`src/rtl/vend_controller.sv`:
```
// Multi-product vending controller: nickel credit accumulator,
// per-product pricing, refund and greedy coin-by-coin change.
module vend_controller #(
  parameter int NUM_PRODUCTS = 4,
  parameter int CREDIT_W     = 5,
  parameter int MAX_CREDIT   = 20,
  parameter logic [NUM_PRODUCTS*CREDIT_W-1:0] PRICES =
    {5'd8, 5'd7, 5'd6, 5'd5}
) (
  input  logic                    clock,
  input  logic                    reset_n,
  input  logic [2:0]              sensor,
  input  logic [NUM_PRODUCTS-1:0] product_sel,
  input  logic                    cancel,
  input  logic                    change_ack,
  output logic [CREDIT_W-1:0]     credit,
  output logic                    release_soda,
  output logic [NUM_PRODUCTS-1:0] vend_product,
  output logic                    change_valid,
  output logic [2:0]              change_coin,
  output logic                    coin_reject,
  output logic                    short_funds,
  output logic                    busy
);

  typedef enum logic [1:0] {
    COLLECT,
    VEND,
    CHANGE
  } state_t;

  state_t state_q, state_d;

  logic [CREDIT_W-1:0]     credit_q, credit_d;
  logic [CREDIT_W-1:0]     remain_q, remain_d;
  logic [NUM_PRODUCTS-1:0] prod_q, prod_d;
  logic rel_q, rel_d;
  logic rej_q, rej_d;
  logic short_q, short_d;

  logic                sel_one;
  logic                coin_one;
  logic [CREDIT_W-1:0] price;
  logic [CREDIT_W-1:0] coin_val;
  logic [CREDIT_W:0]   sum;
  logic [2:0]          chg_coin;
  logic [CREDIT_W-1:0] chg_val;

  always_comb begin
    sel_one  = $onehot(product_sel);
    coin_one = $onehot(sensor);
    price    = '0;
    for (int i = 0; i < NUM_PRODUCTS; i++) begin
      if (product_sel[i]) begin
        price = PRICES[i*CREDIT_W +: CREDIT_W];
      end
    end
    case (sensor)
      3'b001:  coin_val = CREDIT_W'(5);
      3'b010:  coin_val = CREDIT_W'(2);
      3'b100:  coin_val = CREDIT_W'(1);
      default: coin_val = '0;
    endcase
    sum = {1'b0, credit_q} + {1'b0, coin_val};
    // Greedy pick on the registered remainder
    if (remain_q >= CREDIT_W'(5)) begin
      chg_coin = 3'b001;
      chg_val  = CREDIT_W'(5);
    end else if (remain_q >= CREDIT_W'(2)) begin
      chg_coin = 3'b010;
      chg_val  = CREDIT_W'(2);
    end else begin
      chg_coin = 3'b100;
      chg_val  = CREDIT_W'(1);
    end
  end

  assign change_valid = (state_q == CHANGE) &&
                        (remain_q != '0);
  assign change_coin  = change_valid ? chg_coin : 3'b000;
  assign credit       = credit_q;
  assign release_soda = rel_q;
  assign vend_product = rel_q ? prod_q : '0;
  assign coin_reject  = rej_q;
  assign short_funds  = short_q;
  assign busy         = (state_q != COLLECT);

  always_comb begin
    state_d  = state_q;
    credit_d = credit_q;
    remain_d = remain_q;
    prod_d   = prod_q;
    rel_d    = 1'b0;
    rej_d    = 1'b0;
    short_d  = 1'b0;
    unique case (state_q)
      COLLECT: begin
        if (cancel && (credit_q != '0)) begin
          remain_d = credit_q;
          credit_d = '0;
          state_d  = CHANGE;
          rej_d    = |sensor;
        end else if (sel_one && (credit_q >= price)) begin
          prod_d   = product_sel;
          remain_d = credit_q - price;
          credit_d = '0;
          state_d  = VEND;
          rel_d    = 1'b1;
          rej_d    = |sensor;
        end else begin
          short_d = sel_one;
          if (coin_one &&
              (sum <= (CREDIT_W+1)'(MAX_CREDIT))) begin
            credit_d = sum[CREDIT_W-1:0];
          end else begin
            rej_d = |sensor;
          end
        end
      end
      VEND: begin
        rej_d   = |sensor;
        state_d = (remain_q != '0) ? CHANGE : COLLECT;
      end
      CHANGE: begin
        rej_d = |sensor;
        if (change_ack && change_valid) begin
          remain_d = remain_q - chg_val;
          if (remain_q == chg_val) begin
            state_d = COLLECT;
          end
        end else if (remain_q == '0) begin
          state_d = COLLECT;
        end
      end
      default: begin
        state_d = COLLECT;
      end
    endcase
  end

  always_ff @(posedge clock or negedge reset_n) begin
    if (!reset_n) begin
      state_q  <= COLLECT;
      credit_q <= '0;
      remain_q <= '0;
      prod_q   <= '0;
      rel_q    <= 1'b0;
      rej_q    <= 1'b0;
      short_q  <= 1'b0;
    end else begin
      state_q  <= state_d;
      credit_q <= credit_d;
      remain_q <= remain_d;
      prod_q   <= prod_d;
      rel_q    <= rel_d;
      rej_q    <= rej_d;
      short_q  <= short_d;
    end
  end

endmodule

```
`config.mk`:
```
export PLATFORM = ihp-sg13g2
export DESIGN_NAME = vend_controller
export DESIGN_NICKNAME = d
export VERILOG_FILES = /design/src/rtl/vend_controller.sv
export SDC_FILE = /design/constraint.sdc
export NUM_CORES = 1
export LEC_CHECK = 0
export BUFFER_PORTS_ARGS = -buffer_cell sg13g2_buf_2
export CAP_MARGIN = 20
export CORE_MARGIN = 20
export CORE_UTILIZATION = 45
export CTS_CLUSTER_DIAMETER = 40
export DETAILED_ROUTE_END_ITERATION = 10
export PLACE_DENSITY = 0.66
export SETUP_SLACK_MARGIN = 0.05
export SLEW_MARGIN = 0
export SYNTH_ARGS = -nofsm -noshare
export SYNTH_HDL_FRONTEND = slang
export SYNTH_SLANG_ARGS = --single-unit
export TNS_END_PERCENT = 20
```
`constraint.sdc`:
```
create_clock -name clock -period 1.51 [get_ports clock]
set_clock_uncertainty 0.05 [all_clocks]
set_input_delay 0.2265 -clock clock [delete_from_list [all_inputs] [get_ports clock]]
set_output_delay 0.2265 -clock clock [all_outputs]
set_load 0.02 [all_outputs]
```
`ihp-sg13g2_excerpts/config.mk`:
```
# From ihp-sg13g2/config.mk (excerpt)
# The design's config.mk overrides what is set with ?=.
export DONT_USE_CELLS += \
sg13g2_lgcp_1 \
sg13g2_sighold \
sg13g2_slgcp_1 \
sg13g2_dfrbp_2
export IO_PLACER_V ?= Metal2
export IO_PLACER_H ?= Metal3
export MIN_ROUTING_LAYER    ?= Metal2
export MAX_ROUTING_LAYER    ?= Metal5
```
`ihp-sg13g2_excerpts/tech.lef`:
```
# From ihp-sg13g2/lef/sg13g2_tech.lef (excerpt)
LAYER Metal1
  TYPE ROUTING ;
  DIRECTION HORIZONTAL ;
  PITCH 0.42 ;
  WIDTH 0.16 ;
END Metal1
LAYER Metal2
  TYPE ROUTING ;
  DIRECTION VERTICAL ;
  PITCH 0.48 ;
  WIDTH 0.20 ;
END Metal2
LAYER Metal3
  TYPE ROUTING ;
  DIRECTION HORIZONTAL ;
  PITCH 0.42 ;
  WIDTH 0.20 ;
END Metal3
LAYER Metal4
  TYPE ROUTING ;
  DIRECTION VERTICAL ;
  PITCH 0.48 ;
  WIDTH 0.20 ;
END Metal4
LAYER Metal5
  TYPE ROUTING ;
  DIRECTION HORIZONTAL ;
  PITCH 0.42 ;
  WIDTH 0.20 ;
END Metal5
# From ihp-sg13g2/lef/sg13g2_stdcell.lef (excerpt)
SITE CoreSite
  CLASS CORE ;
  SIZE 0.48 BY 3.78 ;
END CoreSite
```
`ihp-sg13g2_excerpts/setRC.tcl`:
```
# From ihp-sg13g2/setRC.tcl (excerpt)
# Resistance in kohm and capacitance in pF, per um of wire. Final timing uses extracted values instead.
set_layer_rc -layer Metal2 -resistance 2.53519E-03 -capacitance 1.69121E-04
set_layer_rc -layer Metal3 -resistance 1.54329E-03 -capacitance 1.82832E-04
set_layer_rc -layer Metal4 -resistance 6.31424E-04 -capacitance 1.66454E-04
set_layer_rc -layer Metal5 -resistance 6.84051E-04 -capacitance 8.57431E-05
set_wire_rc -signal -resistance 2.07259E-03 -capacitance 1.73072E-04
set_wire_rc -clock -resistance 2.48603E-03 -capacitance 1.44812E-04
```
`ihp-sg13g2_excerpts/cells.lib`:
```
/* Parts of the Liberty data used for synthesis and timing (excerpt, values as in the source).
   Cells: for some kinds of gate, the type with the most instances after synthesis of the first run.
   It also covers part of the worst setup path after synthesis of the first run. Some of that path's
   arcs have their delay table, with only the index points near the path's slews and loads. Where
   several tables fit an arc's edges, the slowest sets its delay; tables that set no delay on this
   path are left out. Further tables are examples, with their first few index points only. Other
   cells, attributes and tables are omitted. */
/* ihp-sg13g2/lib/sg13g2_stdcell_typ_1p20V_25C.lib */
library (sg13g2_stdcell_typ_1p20V_25C) {
  delay_model : table_lookup;
  capacitive_load_unit (1,pf);
  leakage_power_unit : "1pW";
  time_unit : "1ns";
  voltage_unit : "1V";
  nom_temperature : 25;
  nom_voltage : 1.2;
  operating_conditions (sg13g2_stdcell_typ_1p20V_25C) {
    process : 1;
    temperature : 25;
    voltage : 1.2;
  }
  lu_table_template (TIMING_DELAY_7x7ds1) {
    variable_1 : input_net_transition;
    variable_2 : total_output_net_capacitance;
  }
  power_lut_template (passive_POWER_7x1ds1) {
    variable_1 : input_transition_time;
  }
  cell (sg13g2_a21oi_1) {
    area : 9.072;
    cell_leakage_power : 114.477;
    pin (Y) {
      direction : "output";
      function : "!((A1*A2)+B1)";
      max_capacitance : 0.3;
    }
    pin (A1) {
      direction : "input";
      capacitance : 0.00301392;
    }
    pin (A2) {
      direction : "input";
      capacitance : 0.00304949;
    }
    pin (B1) {
      direction : "input";
      capacitance : 0.00287829;
    }
  }
  cell (sg13g2_a21oi_2) {
    area : 14.5152;
    pin (Y) {
      direction : "output";
      function : "!((A1*A2)+B1)";
      max_capacitance : 0.6;
      timing () {
        related_pin : "A2";
        timing_sense : negative_unate;
        timing_type : combinational;
        cell_fall (TIMING_DELAY_7x7ds1) {
          index_1 ("0.0186, 0.0966, 0.174, 0.3294");
          index_2 ("0.001, 0.0468, 0.078");
          values ( \
            "0.0407251, 0.137925, 0.202065", \
            "0.0687005, 0.175312, 0.239961", \
            "0.0866366, 0.20758, 0.274904", \
            "0.11129, 0.26087, 0.336004" \
          );
        }
      }
    }
    pin (A1) {
      direction : "input";
      capacitance : 0.00581304;
    }
    pin (A2) {
      direction : "input";
      capacitance : 0.00608028;
    }
    pin (B1) {
      direction : "input";
      capacitance : 0.00564011;
    }
  }
  cell (sg13g2_and2_1) {
    area : 9.072;
    pin (X) {
      direction : "output";
      function : "(A*B)";
      max_capacitance : 0.3;
      timing () {
        related_pin : "B";
        timing_sense : positive_unate;
        timing_type : combinational;
        cell_rise (TIMING_DELAY_7x7ds1) {
          index_1 ("0.0966, 0.174, 0.3294");
          index_2 ("0.001, 0.0234, 0.039");
          values ( \
            "0.101782, 0.171414, 0.21506", \
            "0.12286, 0.19369, 0.237393", \
            "0.153264, 0.226618, 0.270243" \
          );
        }
      }
    }
    pin (A) {
      direction : "input";
      capacitance : 0.00254256;
    }
    pin (B) {
      direction : "input";
      capacitance : 0.00253612;
    }
  }
  cell (sg13g2_buf_2) {
    area : 9.072;
    pin (X) {
      direction : "output";
      function : "A";
      max_capacitance : 0.6;
      timing () {
        related_pin : "A";
        timing_sense : positive_unate;
        timing_type : combinational;
        cell_rise (TIMING_DELAY_7x7ds1) {
          index_1 ("0.0186, 0.0966");
          index_2 ("0.001, 0.0468");
          values ( \
            "0.0560683, 0.126202", \
            "0.0935084, 0.164723" \
          );
        }
      }
    }
    pin (A) {
      direction : "input";
      capacitance : 0.00261926;
    }
  }
  cell (sg13g2_dfrbpq_1) {
    area : 48.9888;
    cell_leakage_power : 510.516;
    pin (Q) {
      direction : "output";
      function : "IQ";
      max_capacitance : 0.3;
      timing () {
        related_pin : "CLK";
        timing_sense : non_unate;
        timing_type : rising_edge;
        cell_rise (TIMING_DELAY_7x7ds1) {
          index_1 ("0.0186, 0.0966");
          index_2 ("0.0234, 0.039, 0.0648");
          values ( \
            "0.221556, 0.264872, 0.336742", \
            "0.259702, 0.303134, 0.374646" \
          );
        }
      }
    }
    pin (CLK) {
      direction : "input";
      capacitance : 0.00276968;
      internal_power () {
        rise_power (passive_POWER_7x1ds1) {
          index_1 ("0.0186, 0.0966");
          values ( \
            "0.0110468, 0.0106605" \
          );
        }
      }
    }
    pin (D) {
      direction : "input";
      capacitance : 0.00141962;
    }
    pin (RESET_B) {
      direction : "input";
      capacitance : 0.00508666;
    }
    ff (IQ,IQN) {
      clear : "RESET_B'";
      clocked_on : "CLK";
      next_state : "D";
    }
  }
  cell (sg13g2_mux2_1) {
    area : 18.144;
    pin (X) {
      direction : "output";
      function : "(!S*A0)+(S*A1)";
      max_capacitance : 0.3;
      timing () {
        related_pin : "S";
        timing_sense : negative_unate;
        timing_type : combinational;
        when : "(A0 * !A1)";
        cell_fall (TIMING_DELAY_7x7ds1) {
          index_1 ("0.0186, 0.0966");
          index_2 ("0.001, 0.0234");
          values ( \
            "0.138607, 0.204684", \
            "0.171992, 0.237997" \
          );
        }
      }
    }
    pin (A0) {
      direction : "input";
      capacitance : 0.00278055;
    }
    pin (A1) {
      direction : "input";
      capacitance : 0.00288461;
    }
    pin (S) {
      direction : "input";
      capacitance : 0.00505031;
    }
  }
  cell (sg13g2_nor3_2) {
    area : 16.3296;
    pin (Y) {
      direction : "output";
      function : "!(A+B+C)";
      max_capacitance : 0.6;
      timing () {
        related_pin : "B";
        timing_sense : negative_unate;
        timing_type : combinational;
        cell_rise (TIMING_DELAY_7x7ds1) {
          index_1 ("0.0186, 0.0966, 0.174");
          index_2 ("0.001, 0.0468");
          values ( \
            "0.0646975, 0.269395", \
            "0.0892436, 0.298488", \
            "0.103805, 0.324675" \
          );
        }
      }
    }
    pin (A) {
      direction : "input";
      capacitance : 0.00575969;
    }
    pin (B) {
      direction : "input";
      capacitance : 0.0057518;
    }
    pin (C) {
      direction : "input";
      capacitance : 0.00557185;
    }
  }
  cell (sg13g2_o21ai_1) {
    area : 9.072;
    cell_leakage_power : 126.64;
    pin (Y) {
      direction : "output";
      function : "!((A1+A2)*B1)";
      max_capacitance : 0.3;
      timing () {
        related_pin : "A2";
        timing_sense : negative_unate;
        timing_type : combinational;
        cell_rise (TIMING_DELAY_7x7ds1) {
          index_1 ("0.0186, 0.0966, 0.174");
          index_2 ("0.001, 0.0234");
          values ( \
            "0.0584838, 0.216364", \
            "0.0878974, 0.251992", \
            "0.108542, 0.286795" \
          );
        }
      }
    }
    pin (A1) {
      direction : "input";
      capacitance : 0.00337155;
    }
    pin (A2) {
      direction : "input";
      capacitance : 0.0033406;
    }
    pin (B1) {
      direction : "input";
      capacitance : 0.00320963;
    }
  }
}
```
# The excerpt's cells in the synthesized netlist of the first run
[synth_cell_usage]
columns = ["lib_cell", "n", "total_area_um2"]
rows = [
  ["o21ai_1", 36, 326.6],
  ["dfrbpq_1", 19, 930.8],
  ["a21oi_1", 15, 136.1],
  ["and2_1", 10, 90.7],
  ["mux2_1", 7, 127.0],
  ["buf_2", 4, 36.3],
  ["nor3_2", 2, 32.7],
  ["a21oi_2", 2, 29.0],
  ["other types (23)", 111, 1077.5],
  ["all cells", 206, 2786.6],
]

# Slew, load and delay along the worst setup path after synthesis of the first run
# No wires, ideal clock.
[synth_path_start]
kind = "reg-to-reg"
launch_clk_at_ns = 0.0000
[synth_arcs]
columns = ["lib_cell", "pins", "edges", "in_slew_ns", "fanout", "load_cap_pF", "arc_delay_ns", "t_out_ns"]
rows = [
  ["dfrbpq_1", "CLK to Q", "rise to rise", 0.0000, 2, 0.0287, 0.2272, 0.2272],
  ["buf_8", "A to X", "rise to rise", 0.1244, 9, 0.0349, 0.1161, 0.3433],
  ["nor2b_1", "A to Y", "rise to fall", 0.0354, 1, 0.0032, 0.0319, 0.3752],
  ["o21ai_1", "A2 to Y", "fall to rise", 0.0238, 2, 0.0093, 0.1188, 0.4941],
  ["a21oi_2", "A2 to Y", "rise to fall", 0.1270, 3, 0.0149, 0.1098, 0.6038],
  ["nor3_2", "B to Y", "fall to rise", 0.0737, 5, 0.0136, 0.1391, 0.7429],
  ["and2_1", "B to X", "rise to rise", 0.1296, 1, 0.0027, 0.1160, 0.8589],
  ["buf_2", "A to X", "rise to rise", 0.0278, 5, 0.0218, 0.0924, 0.9513],
  ["mux2_1", "S to X", "rise to fall", 0.0557, 1, 0.0014, 0.1557, 1.1070],
]
[synth_capture]
arrival_time_ns = 1.1070
t_required_ns = 1.3384
setup_slack_ns = 0.2313

==> results of run 1 <==
## state kept, by name (all words and copies together), names as in the netlist
signal,count
state_q,2
prod_q,4
credit,5
remain_q,5
release_soda,1
coin_reject,1
short_funds,1
## cells in the final DEF (no fill, tap or decap)
master     n
o21ai_1   36
buf_1     30
buf_2     28
dfrbpq_1  17
a21oi_1   15
nor2_1    14
inv_1     14
nand2_1   14
and2_1    10
nor3_1     8
a22oi_1    8
mux2_1     7
nor4_1     7
or2_1      6
nor2b_1    6
xnor2_1    6
nand2b_1   5
buf_4      5
nor2_2     4
a21o_1     3
a221oi_1   3
nor3_2     2
a21oi_2    2
or3_1      2
nand3_1    2
dfrbpq_2   2
xor2_1     1
nand3b_1   1
nand2_2    1
and3_1     1
and4_1     1
## kinds of logic after synthesis
logic type,after synthesis
XOR/XNOR,7
flip-flops,19
buffers and inverters,22
multiplexers,7
AND/OR/NAND/NOR,84
AO/OA/AOI/OAI,67
## repair_timing
item,4_1_cts,5_1_grt
resized for setup,0,2
endpoints found under the setup margin,3,16
pin swaps,1,1
hold buffers,0,0
setup buffers,3,1
## worst max path at each step
stage | start | endpoint
2_1_floorplan | credit[1]$_DFFE_PN0P_ | prod_q[2]$_DFFE_PN0P_
3_3_place_gp | product_sel[0] | credit[0]$_DFFE_PN0P_
3_5_place_dp | product_sel[0] | credit[0]$_DFFE_PN0P_
4_1_cts | credit[1]$_DFFE_PN0P_ | credit[2]$_DFFE_PN0P_
5_1_grt | remain_q[2]$_DFFE_PN0P_ | change_coin[1]
6_report | credit[3]$_DFFE_PN0P_ | credit[0]$_DFFE_PN0P_
## cells in the mapped netlist
cell       n
o21ai_1   36
dfrbpq_1  19
a21oi_1   15
nand2_1   14
nor2_1    14
inv_1     13
and2_1    10
a22oi_1    8
nor3_1     8
mux2_1     7
nor4_1     7
nor2b_1    6
or2_1      6
xnor2_1    6
nand2b_1   5
buf_2      4
nor2_2     4
a21o_1     3
a221oi_1   3
buf_8      3
a21oi_2    2
nand3_1    2
nor3_2     2
or3_1      2
and3_1     1
and4_1     1
buf_1      1
buf_4      1
nand2_2    1
nand3b_1   1
xor2_1     1
## layout make-up
cell class | instances | area (um^2)
Fill cell | 367 | 2700
Multi-Input combinational cell | 165 | 1660
Sequential cell | 19 | 934
Timing Repair Buffer | 58 | 472
Clock buffer | 5 | 72.6
Inverter | 13 | 70.8
Clock inverter | 1 | 5.44
## worst max-delay path, delay by kind of cell (launching register included)
kind / cells / cell delay [ps]
and+or+nand+nor: 4 / 470
DFF: 1 / 260
buffers and inverters: 2 / 180
AOI/OAI and AO/OA: 3 / 290
## through the flow
step	hold slack, ps	utilization, %
2_1_floorplan	243	-
3_3_place_gp	258	52.4
3_5_place_dp	260	52.4
4_1_cts	207	54.1
5_1_grt	204	54.3
6_report	208	54.3
## metal layers
| metal | up-vias | routed length (um) | global-route usage [%] |
|---|---|---|---|
| Metal1 | 853 | - | - |
| Metal2 | 703 | 3180 | 15.7 |
| Metal3 | 38 | 2490 | 9.13 |
| Metal4 | 0 | 206 | 0.0681 |
| Metal5 | - | 0 | 0 |
## power by group through the flow
stage	registers (mW)	logic (mW)	clock network (mW)
after floorplan	1.11	0.911	0
after global placement	1.12	1.25	0
after detailed placement	1.13	1.25	0
after CTS	1.12	1.28	0.244
after global routing	1.14	1.44	0.263
final	1.12	1.29	0.235
==> flow_summary.toml, run 1 <==
[outcome]
outcome = "finished clean"

[floorplan]
die_x_um = 119
ios = 28
start_util_pct = 47.1
core_mm2 = 0.00591
die_y_um = 119
tap_cells = 0
rows = 20
die_area_mm2 = 0.0141

[drt]
dr.pass1.iters = 4
route.detailed.drc = 0
wire_per_inst_um = 22.5
wl_mm = 5.88
antenna_left = 0
initialDrtViolationCount = 96
vias = 1594
avgViaCountPerCell = 6.11

[layout]
antenna_cells = 0
stdcell_count = 261
layout-drive-gt1-share_pct = 16.9
layout.nets = 273
area_growth_pct = 15.2
design_area_mm2 = 0.00321

[global_routing]
overflow = 0
antenna_found_initial = 0
grt_pass1_wl_mm = 9.69
grt_usage_pct = 6.00
grt_pass1_vias = 1666
grt_start_max_net_pins = 9

[place]
dpl-instance-area_mm2 = 0.00310
dp_slack_ps = 17.1
portBuffers = 27
post-dp-hpwl_mm = 4.64
place_congestion = 0.479
numPlacedInstances = 251

[pwr]
pwr-share-comb_pct = 48.8
p_sw_share_pct = 38.7
power_density_mw_per_mm2 = 824
leakage_nw = 179
power.internal_mw = 1.62
switching_power_mw = 1.02
seqPwrFrac_pct = 42.3
vdd_drop_max_mv = 11.7
clkPwrFrac_pct = 8.9
power_mw = 2.65

[sta]
final.setup.worst_slack_ps = 138
hold_viol_final = 0
rsz0062_at_grt = "yes"
fin_crit_sh_pct = 90.9
maxSlewViolCount = 0
setup-tns-final_ps = 0
worst-slew-pin-transition_ps = 260
fmax_mhz = 729
drv_fanout = 0
setup_viol = 0
slew_headroom_pct = 89.6
fin_crit_ps = 1370

[worst_setup_path]
rr_endpoint = "credit[0]$_DFFE_PN0P_"
r2r_slack_ps = 140
startpoint_type = "flop"
reg2reg_depth = 9
cp_cell_sequence = "nor3_2 -> o21ai_1 -> o21ai_1 -> o21ai_1 -> buf_2 -> buf_1 -> or2_1 -> nor3_1 -> nand2b_1"
r2r-start = "credit[3]$_DFFE_PN0P_"
path_common_cell = "o21ai_1"
cp-end-kind = "flop"
crit_arrival_ps = 1390
required_ps = 1530
crit_fanout = 6
slowest_stage = "dfrbpq_1"
cpPeakStageDelay_ps = 260
path_class = "flop to flop"

[clock_tree]
clk_latency_ps = 190
cts_root_buf = "buf_4"
clk_pin_slew_worst_paths_ps = 40
cts_made_buffers = 5
cts_max_level = 2
cts_tree = "built"
clock-sinks = 19
cts_buffer_depth = 2

[min_path]
hp-class = "input pin to async pin"

[synth]
ys_warn_count = 1
synthSimpleGateAreaFrac_pct = 27.5
synth_cells = 206
synth.area.top_cells = "dfrbpq_1 (33%), o21ai_1 (12%), a21oi_1 (4.9%)"
yosysUniqueCellTypes = 31
seq_area_frac_synth_pct = 33.4
syn_nets = 217
synth_area_mm2 = 0.00279
synth_xor_area_share_pct = 3.65
yosysTopAreaCell = "dfrbpq_1"
synth_top_area_share_pct = 33.4
ys_seq_elements = 19
synth_compound_area_share_pct = 23.7
synth_area_per_cell_um2 = 13.5
muxShareOfSynthArea_pct = 4.56
synth_comb_area_leader = "simple AND/OR/NAND/NOR gates"

[flow_run]
max-cap-violations = 0
No activity file was read; power rests on OpenSTA's default activity.
==> run 2: changes to the inputs <==
- RECOVER_POWER: unset -> 100
==> run 2 against run 1 <==
  * Design area is 1.2% lower
  * Via count is 0.19% higher
  * Routed wire length is 0.26% higher
  * Critical path type unchanged
  * Hold slack better by 22 ps
  * Core utilization is 0.64 points lower
  * First-iteration DRC count is 10% lower
  * Sequential share of layout area is 0.29 points higher
  * Highest routed layer unchanged
  * Worst setup slack worse by 29 ps
  * Clock power hardly changed
  * Cell count stayed put
  * Power is 1.1% lower
==> flow_summary.toml, run 2 (same netlist as run 1, synthesis figures left out) <==
[outcome]
outcome = "finished clean"

[sta]
hold_viol_final = 0
holdWs_ps = 230
maxSlewViolCount = 0
fin_crit_sh_pct = 92.8
setup_viol = 0
setup-tns-final_ps = 0
worst-slew-pin-transition_ps = 259
fin_crit_ps = 1400
rsz0062_at_grt = "yes"
fmax_mhz = 714
slew_headroom_pct = 89.7
drv_fanout = 0

[clock_tree]
clock-sinks = 19
clk_pin_slew_worst_paths_ps = 40
cts_buffer_depth = 2
cts_max_level = 2
cts_made_buffers = 5
cts_tree = "built"
hold_buffers = 0
cts_root_buf = "buf_4"
clk_latency_ps = 190

[floorplan]
ios = 28
die_x_um = 119
core_mm2 = 0.00591
die_y_um = 119
start_util_pct = 47.1
tap_cells = 0
rows = 20
die_area_mm2 = 0.0141

[drt]
initialDrtViolationCount = 86
vias = 1597
avgViaCountPerCell = 6.12
dr.pass1.iters = 4
route.detailed.drc = 0
antenna_left = 0
wire_per_inst_um = 22.6
wl_mm = 5.89

[min_path]
hp-class = "input pin to flop"

[global_routing]
grt_pass1_wl_mm = 9.69
grt_usage_pct = 6.00
antenna_found_initial = 0
overflow = 0
grt_start_max_net_pins = 9
grt_pass1_vias = 1666

[worst_setup_path]
required_ps = 1520
crit_fanout = 7
path_buf_inv = 1
slowest_stage = "dfrbpq_1"
cpPeakStageDelay_ps = 250
cp_cell_sequence = "nand3b_1 -> a21oi_1 -> a221oi_1 -> buf_1 -> and2_1 -> a21oi_1 -> or3_1 -> o21ai_1"
path_class = "flop to flop"
cp_top_family = "compound AO/OA/AOI/OAI gates"
path_common_cell = "a21oi_1"
startpoint_type = "flop"
crit_arrival_ps = 1410
cp-end-kind = "flop"

[pwr]
power_density_mw_per_mm2 = 824
vdd_drop_max_mv = 11.6
leakage_nw = 178

[layout]
finalCoreUtilization_pct = 53.7
final_cell_mix = "buf_1 (47), o21ai_1 (36), dfrbpq_1 (18), a21oi_1 (16)"
layout-drive-gt1-share_pct = 9.58
layout.nets = 273
final_common_cell = "buf_1"
antenna_cells = 0
area_growth_pct = 13.9

[place]
portBuffers = 27
place_congestion = 0.479
post-dp-hpwl_mm = 4.64

[flow_run]
max-cap-violations = 0
[run 2: power by group]
part / switching (mW) / total (mW) / internal (mW)
Combinational: 0.765 / 1.26 / 0.497
Clock: 0.112 / 0.236 / 0.124
Sequential: 0.147 / 1.12 / 0.970
Total: 1.02 / 2.61 / 1.59
[run 2: routing by layer]
layer   vias to the layer above  global-route usage (%)  routed length [um]
Metal5                        -                       0                   0
Metal2                      715                    15.7                3260
Metal3                       29                    9.13                2520
Metal4                        0                  0.0681                 112
Metal1                      853                       -                   -
[run 2: stage by stage]
stage          area [um^2]  setup slack [ps]  instances  total power, mW
4_1_cts               3200              68.7        260             2.64
2_1_floorplan         2790               231        206             2.02
5_1_grt               3170              29.8        261             2.81
3_3_place_gp          3100              35.0        251             2.38
3_5_place_dp          3100              17.1        251             2.38
6_report              3170               109        261             2.61
[run 2: final timing paths]
kind / slack [ps] / end / from / depth (start not counted)
max reg2reg: 110 / credit[1]$_DFFE_PN0P_ / credit[0]$_DFFE_PN0P_ / 8
min: 230 / short_funds$_DFF_PN0_ / product_sel[3] / 3
max in group asynchronous: 850 / remain_q[4]$_DFFE_PN0P_ / reset_n / 2
max: 110 / credit[1]$_DFFE_PN0P_ / credit[0]$_DFFE_PN0P_ / 8
min reg2reg: 270 / prod_q[3]$_DFFE_PN0P_ / prod_q[3]$_DFFE_PN0P_ / 1
min in group asynchronous: 270 / prod_q[0]$_DFFE_PN0P_ / reset_n / 1
[run 2: cell type report]
cell class	instances	area, um^2
Fill cell	375	2740
Multi-Input combinational cell	165	1650
Sequential cell	19	933
Timing Repair Buffer	58	441
Clock buffer	5	72.6
Inverter	13	70.8
Clock inverter	1	5.44
[run 2: timing repair]
action                     4_1_cts  5_1_grt
gates resized for setup          0        2
setup buffers                    3        1
setup endpoints to repair        3       16
pin swaps                        1        1
[run 2: tightest hold or removal path, stage by stage]
cell and delay [ps]:
buf_2 100, nand2_1 50, a21oi_1 60
==> run 3: changes to the inputs <==
- ABC_AREA: unset -> 1
- PLACE_DENSITY: 0.66 -> 0.67
==> run 3 against run 2 <==
  * Die area shrank 6.2%
  * Sequential power about the same
  * Hold slack worse by 42 ps
  * Global-route usage decreased by 0.62 points
  * Design area shrank 7.5%
  * Cell count fell by 2.7%
  * Via count is 14% lower
  * Count of clock-buffer cells in the layout unchanged
  * Sequential share of layout area up 2.4 points
  * Fmax rose by 2.6%
  * Critical endpoint is now change_coin[1]
  * Routed wire length fell by 17%
  * Largest power group unchanged
==> flow_summary.toml, run 3 <==
[synth]
synth_area_mm2 = 0.00253
ys_seq_elements = 19
yosysTopAreaCell = "dfrbpq_1"
synth_top_area_share_pct = 36.8
synth_cells = 207
synthFlopType = "dfrbpq_1"
yosysUniqueCellTypes = 23
seq_area_frac_synth_pct = 36.8
ys_warn_count = 1
synth_common_cells = "nand2_1 (41), nor2_1 (30), inv_1 (27)"
syn_nets = 218
yosysMostFrequentCell = "nand2_1"
synth.area.top_cells = "dfrbpq_1 (37%), nand2_1 (12%), nor2_1 (8.6%)"
synth_area_per_cell_um2 = 12.2

[sta]
fmax_mhz = 732
slew_headroom_pct = 90.8
fin_crit_sh_pct = 90.5
fin_crit_ps = 1370
worst-slew-pin-transition_ps = 231
hold_viol_final = 0
setup_viol = 0
rsz0062_at_grt = "yes"
maxSlewViolCount = 0
drv_fanout = 0

[worst_setup_path]
worst-path-stages = 8
cp_top_family = "simple AND/OR/NAND/NOR gates"
path_buf_inv = 3
crit_fanout = 6
cpPeakStageDelay_ps = 220
r2r_slack_ps = 200
cp-end-kind = "output pin"
cp_cell_sequence = "nor2_1 -> inv_1 -> nor2_1 -> nor2_1 -> inv_1 -> o21ai_1 -> nor2_1 -> buf_2"
startpoint = "remain_q[1]$_DFFE_PN0P_"
path_class = "flop to output pin"
required_ps = 1230
slowest_stage = "dfrbpq_1"
crit_end = "change_coin[1]"
crit_arrival_ps = 1090
rr_endpoint = "credit[2]$_DFFE_PN0P_"
path_common_cell = "nor2_1"
startpoint_type = "flop"
r2r-start = "credit[1]$_DFFE_PN0P_"
reg2reg_depth = 12

[global_routing]
grt_pass1_wl_mm = 7.80
grt_pass1_vias = 1368
grt_start_max_net_pins = 9
antenna_found_initial = 0
overflow = 0
grt_usage_pct = 5.38

[layout]
num-fill-cells = 356
area_growth_pct = 16.1
final_cell_mix = "nand2_1 (42), buf_1 (30), nor2_1 (27), inv_1 (26), a21oi_1 (19)"
finalCoreUtilization_pct = 54.9
antenna_cells = 0
final_common_cell = "nand2_1"
stdcell_count = 254
layout-drive-gt1-share_pct = 15.0
layout.nets = 266

[pwr]
power_density_mw_per_mm2 = 864
leakage_nw = 154
vdd_drop_max_mv = 9.12

[floorplan]
tap_cells = 0
core_mm2 = 0.00534
ios = 28
rows = 19
die_x_um = 115
die_y_um = 115
die_area_mm2 = 0.0132
start_util_pct = 47.3

[clock_tree]
clk_latency_ps = 190
cts_max_level = 2
cts_tree = "built"
clock-sinks = 19
hold_buffers = 0
cts_made_buffers = 5
clk_pin_slew_worst_paths_ps = 40
cts_root_buf = "buf_4"
cts_buffer_depth = 2

[drt]
wire_per_inst_um = 19.3
antenna_left = 0
route.detailed.drc = 0
wl_mm = 4.91
avgViaCountPerCell = 5.38
vias = 1367
dr.pass1.iters = 4
initialDrtViolationCount = 92

[min_path]
worstHoldStart = "product_sel[0]"
hp-class = "input pin to flop"
whs_path_depth = 3

[place]
numPlacedInstances = 245
place_congestion = 0.482
post-dp-hpwl_mm = 3.97
portBuffers = 27

[outcome]
outcome = "finished clean"

[flow_run]
max-cap-violations = 0
-- run 3: cell count changes in the layout (fill, tap and decap cells not counted), sizes merged, moves of 11 or more --
| cell | before | now |
|---|---|---|
| buf | 63 | 47 |
| inv | 14 | 29 |
| nand2 | 15 | 49 |
| nand3 | 2 | 13 |
| nor2 | 18 | 32 |
| o21ai | 36 | 17 |
-- run 3: through the flow --
| stage | area [um^2] | total power, mW | hold WS, ps | TNS (ps) | setup WS (ps) |
|---|---|---|---|---|---|
| after floorplan | 2530 | 1.95 | 232 | 0 | 168 |
| after global placement | 2850 | 2.31 | 243 | 0 | 26.6 |
| after detailed placement | 2850 | 2.31 | 248 | -83.5 | -20.8 |
| after CTS | 2920 | 2.56 | 176 | 0 | 62.7 |
| after global routing | 2930 | 2.74 | 191 | 0 | 23.4 |
| final | 2930 | 2.54 | 188 | 0 | 144 |
-- run 3: layer usage --
| layer | part of all wire, % | vias up | GRT usage [%] | wire length [um] |
|---|---|---|---|---|
| Metal1 | - | 771 | - | - |
| Metal2 | 55 | 575 | 13.7 | 2690 |
| Metal3 | 43 | 21 | 8.51 | 2110 |
| Metal4 | 2.2 | 0 | 0 | 108 |
| Metal5 | 0 | - | 0 | 0 |
-- run 3: worst min-delay path, cell delays in order --
cell	delay (ps)
buf_2	70
inv_1	40
a21oi_1	50
-- run 3: cell type report --
cell class                      count  area (um^2)  area share [%]
Multi-Input combinational cell    159         1440            49.0
Sequential cell                    19          933            31.8
Timing Repair Buffer               42          327            11.1
Inverter                           28          158            5.38
Clock buffer                        5         72.6            2.47
Clock inverter                      1         5.44           0.186
-- run 3: cell families (layout without fill, tap and decap cells) --
logic type | Yosys count | in the layout | synth area share [%]
AND/OR/NAND/NOR | 110 | 110 | 35.9
AO/OA/AOI/OAI | 38 | 38 | 13.9
multiplexers | 2 | 2 | 1.51
flip-flops | 19 | 19 | 36.8
XOR/XNOR | 9 | 9 | 5.17
buffers and inverters | 29 | 76 | 6.68
-- run 3: worst min path at each step --
| stage | to | slack, ps |
|---|---|---|
| 2_1_floorplan | prod_q[0]$_DFFE_PN0P_ | 230 |
| 3_3_place_gp | prod_q[0]$_DFFE_PN0P_ | 240 |
| 3_5_place_dp | prod_q[1]$_DFFE_PN0P_ | 250 |
| 4_1_cts | state_q[1]$_DFFE_PN0P_ | 180 |
| 5_1_grt | prod_q[0]$_DFFE_PN0P_ | 190 |
| 6_report | prod_q[0]$_DFFE_PN0P_ | 190 |
-- run 3: power by group --
group          internal [mW]  switching [mW]
registers              0.970           0.129
clock network          0.124           0.115
logic                  0.449           0.748
total                   1.54           0.993
-- run 3: timing repair --
| action | CTS | global route |
|---|---|---|
| setup buffers | 0 | 3 |
| resized for setup | 0 | 8 |
| setup endpoints to repair | 0 | 10 |
| hold endpoints to repair | 0 | 0 |
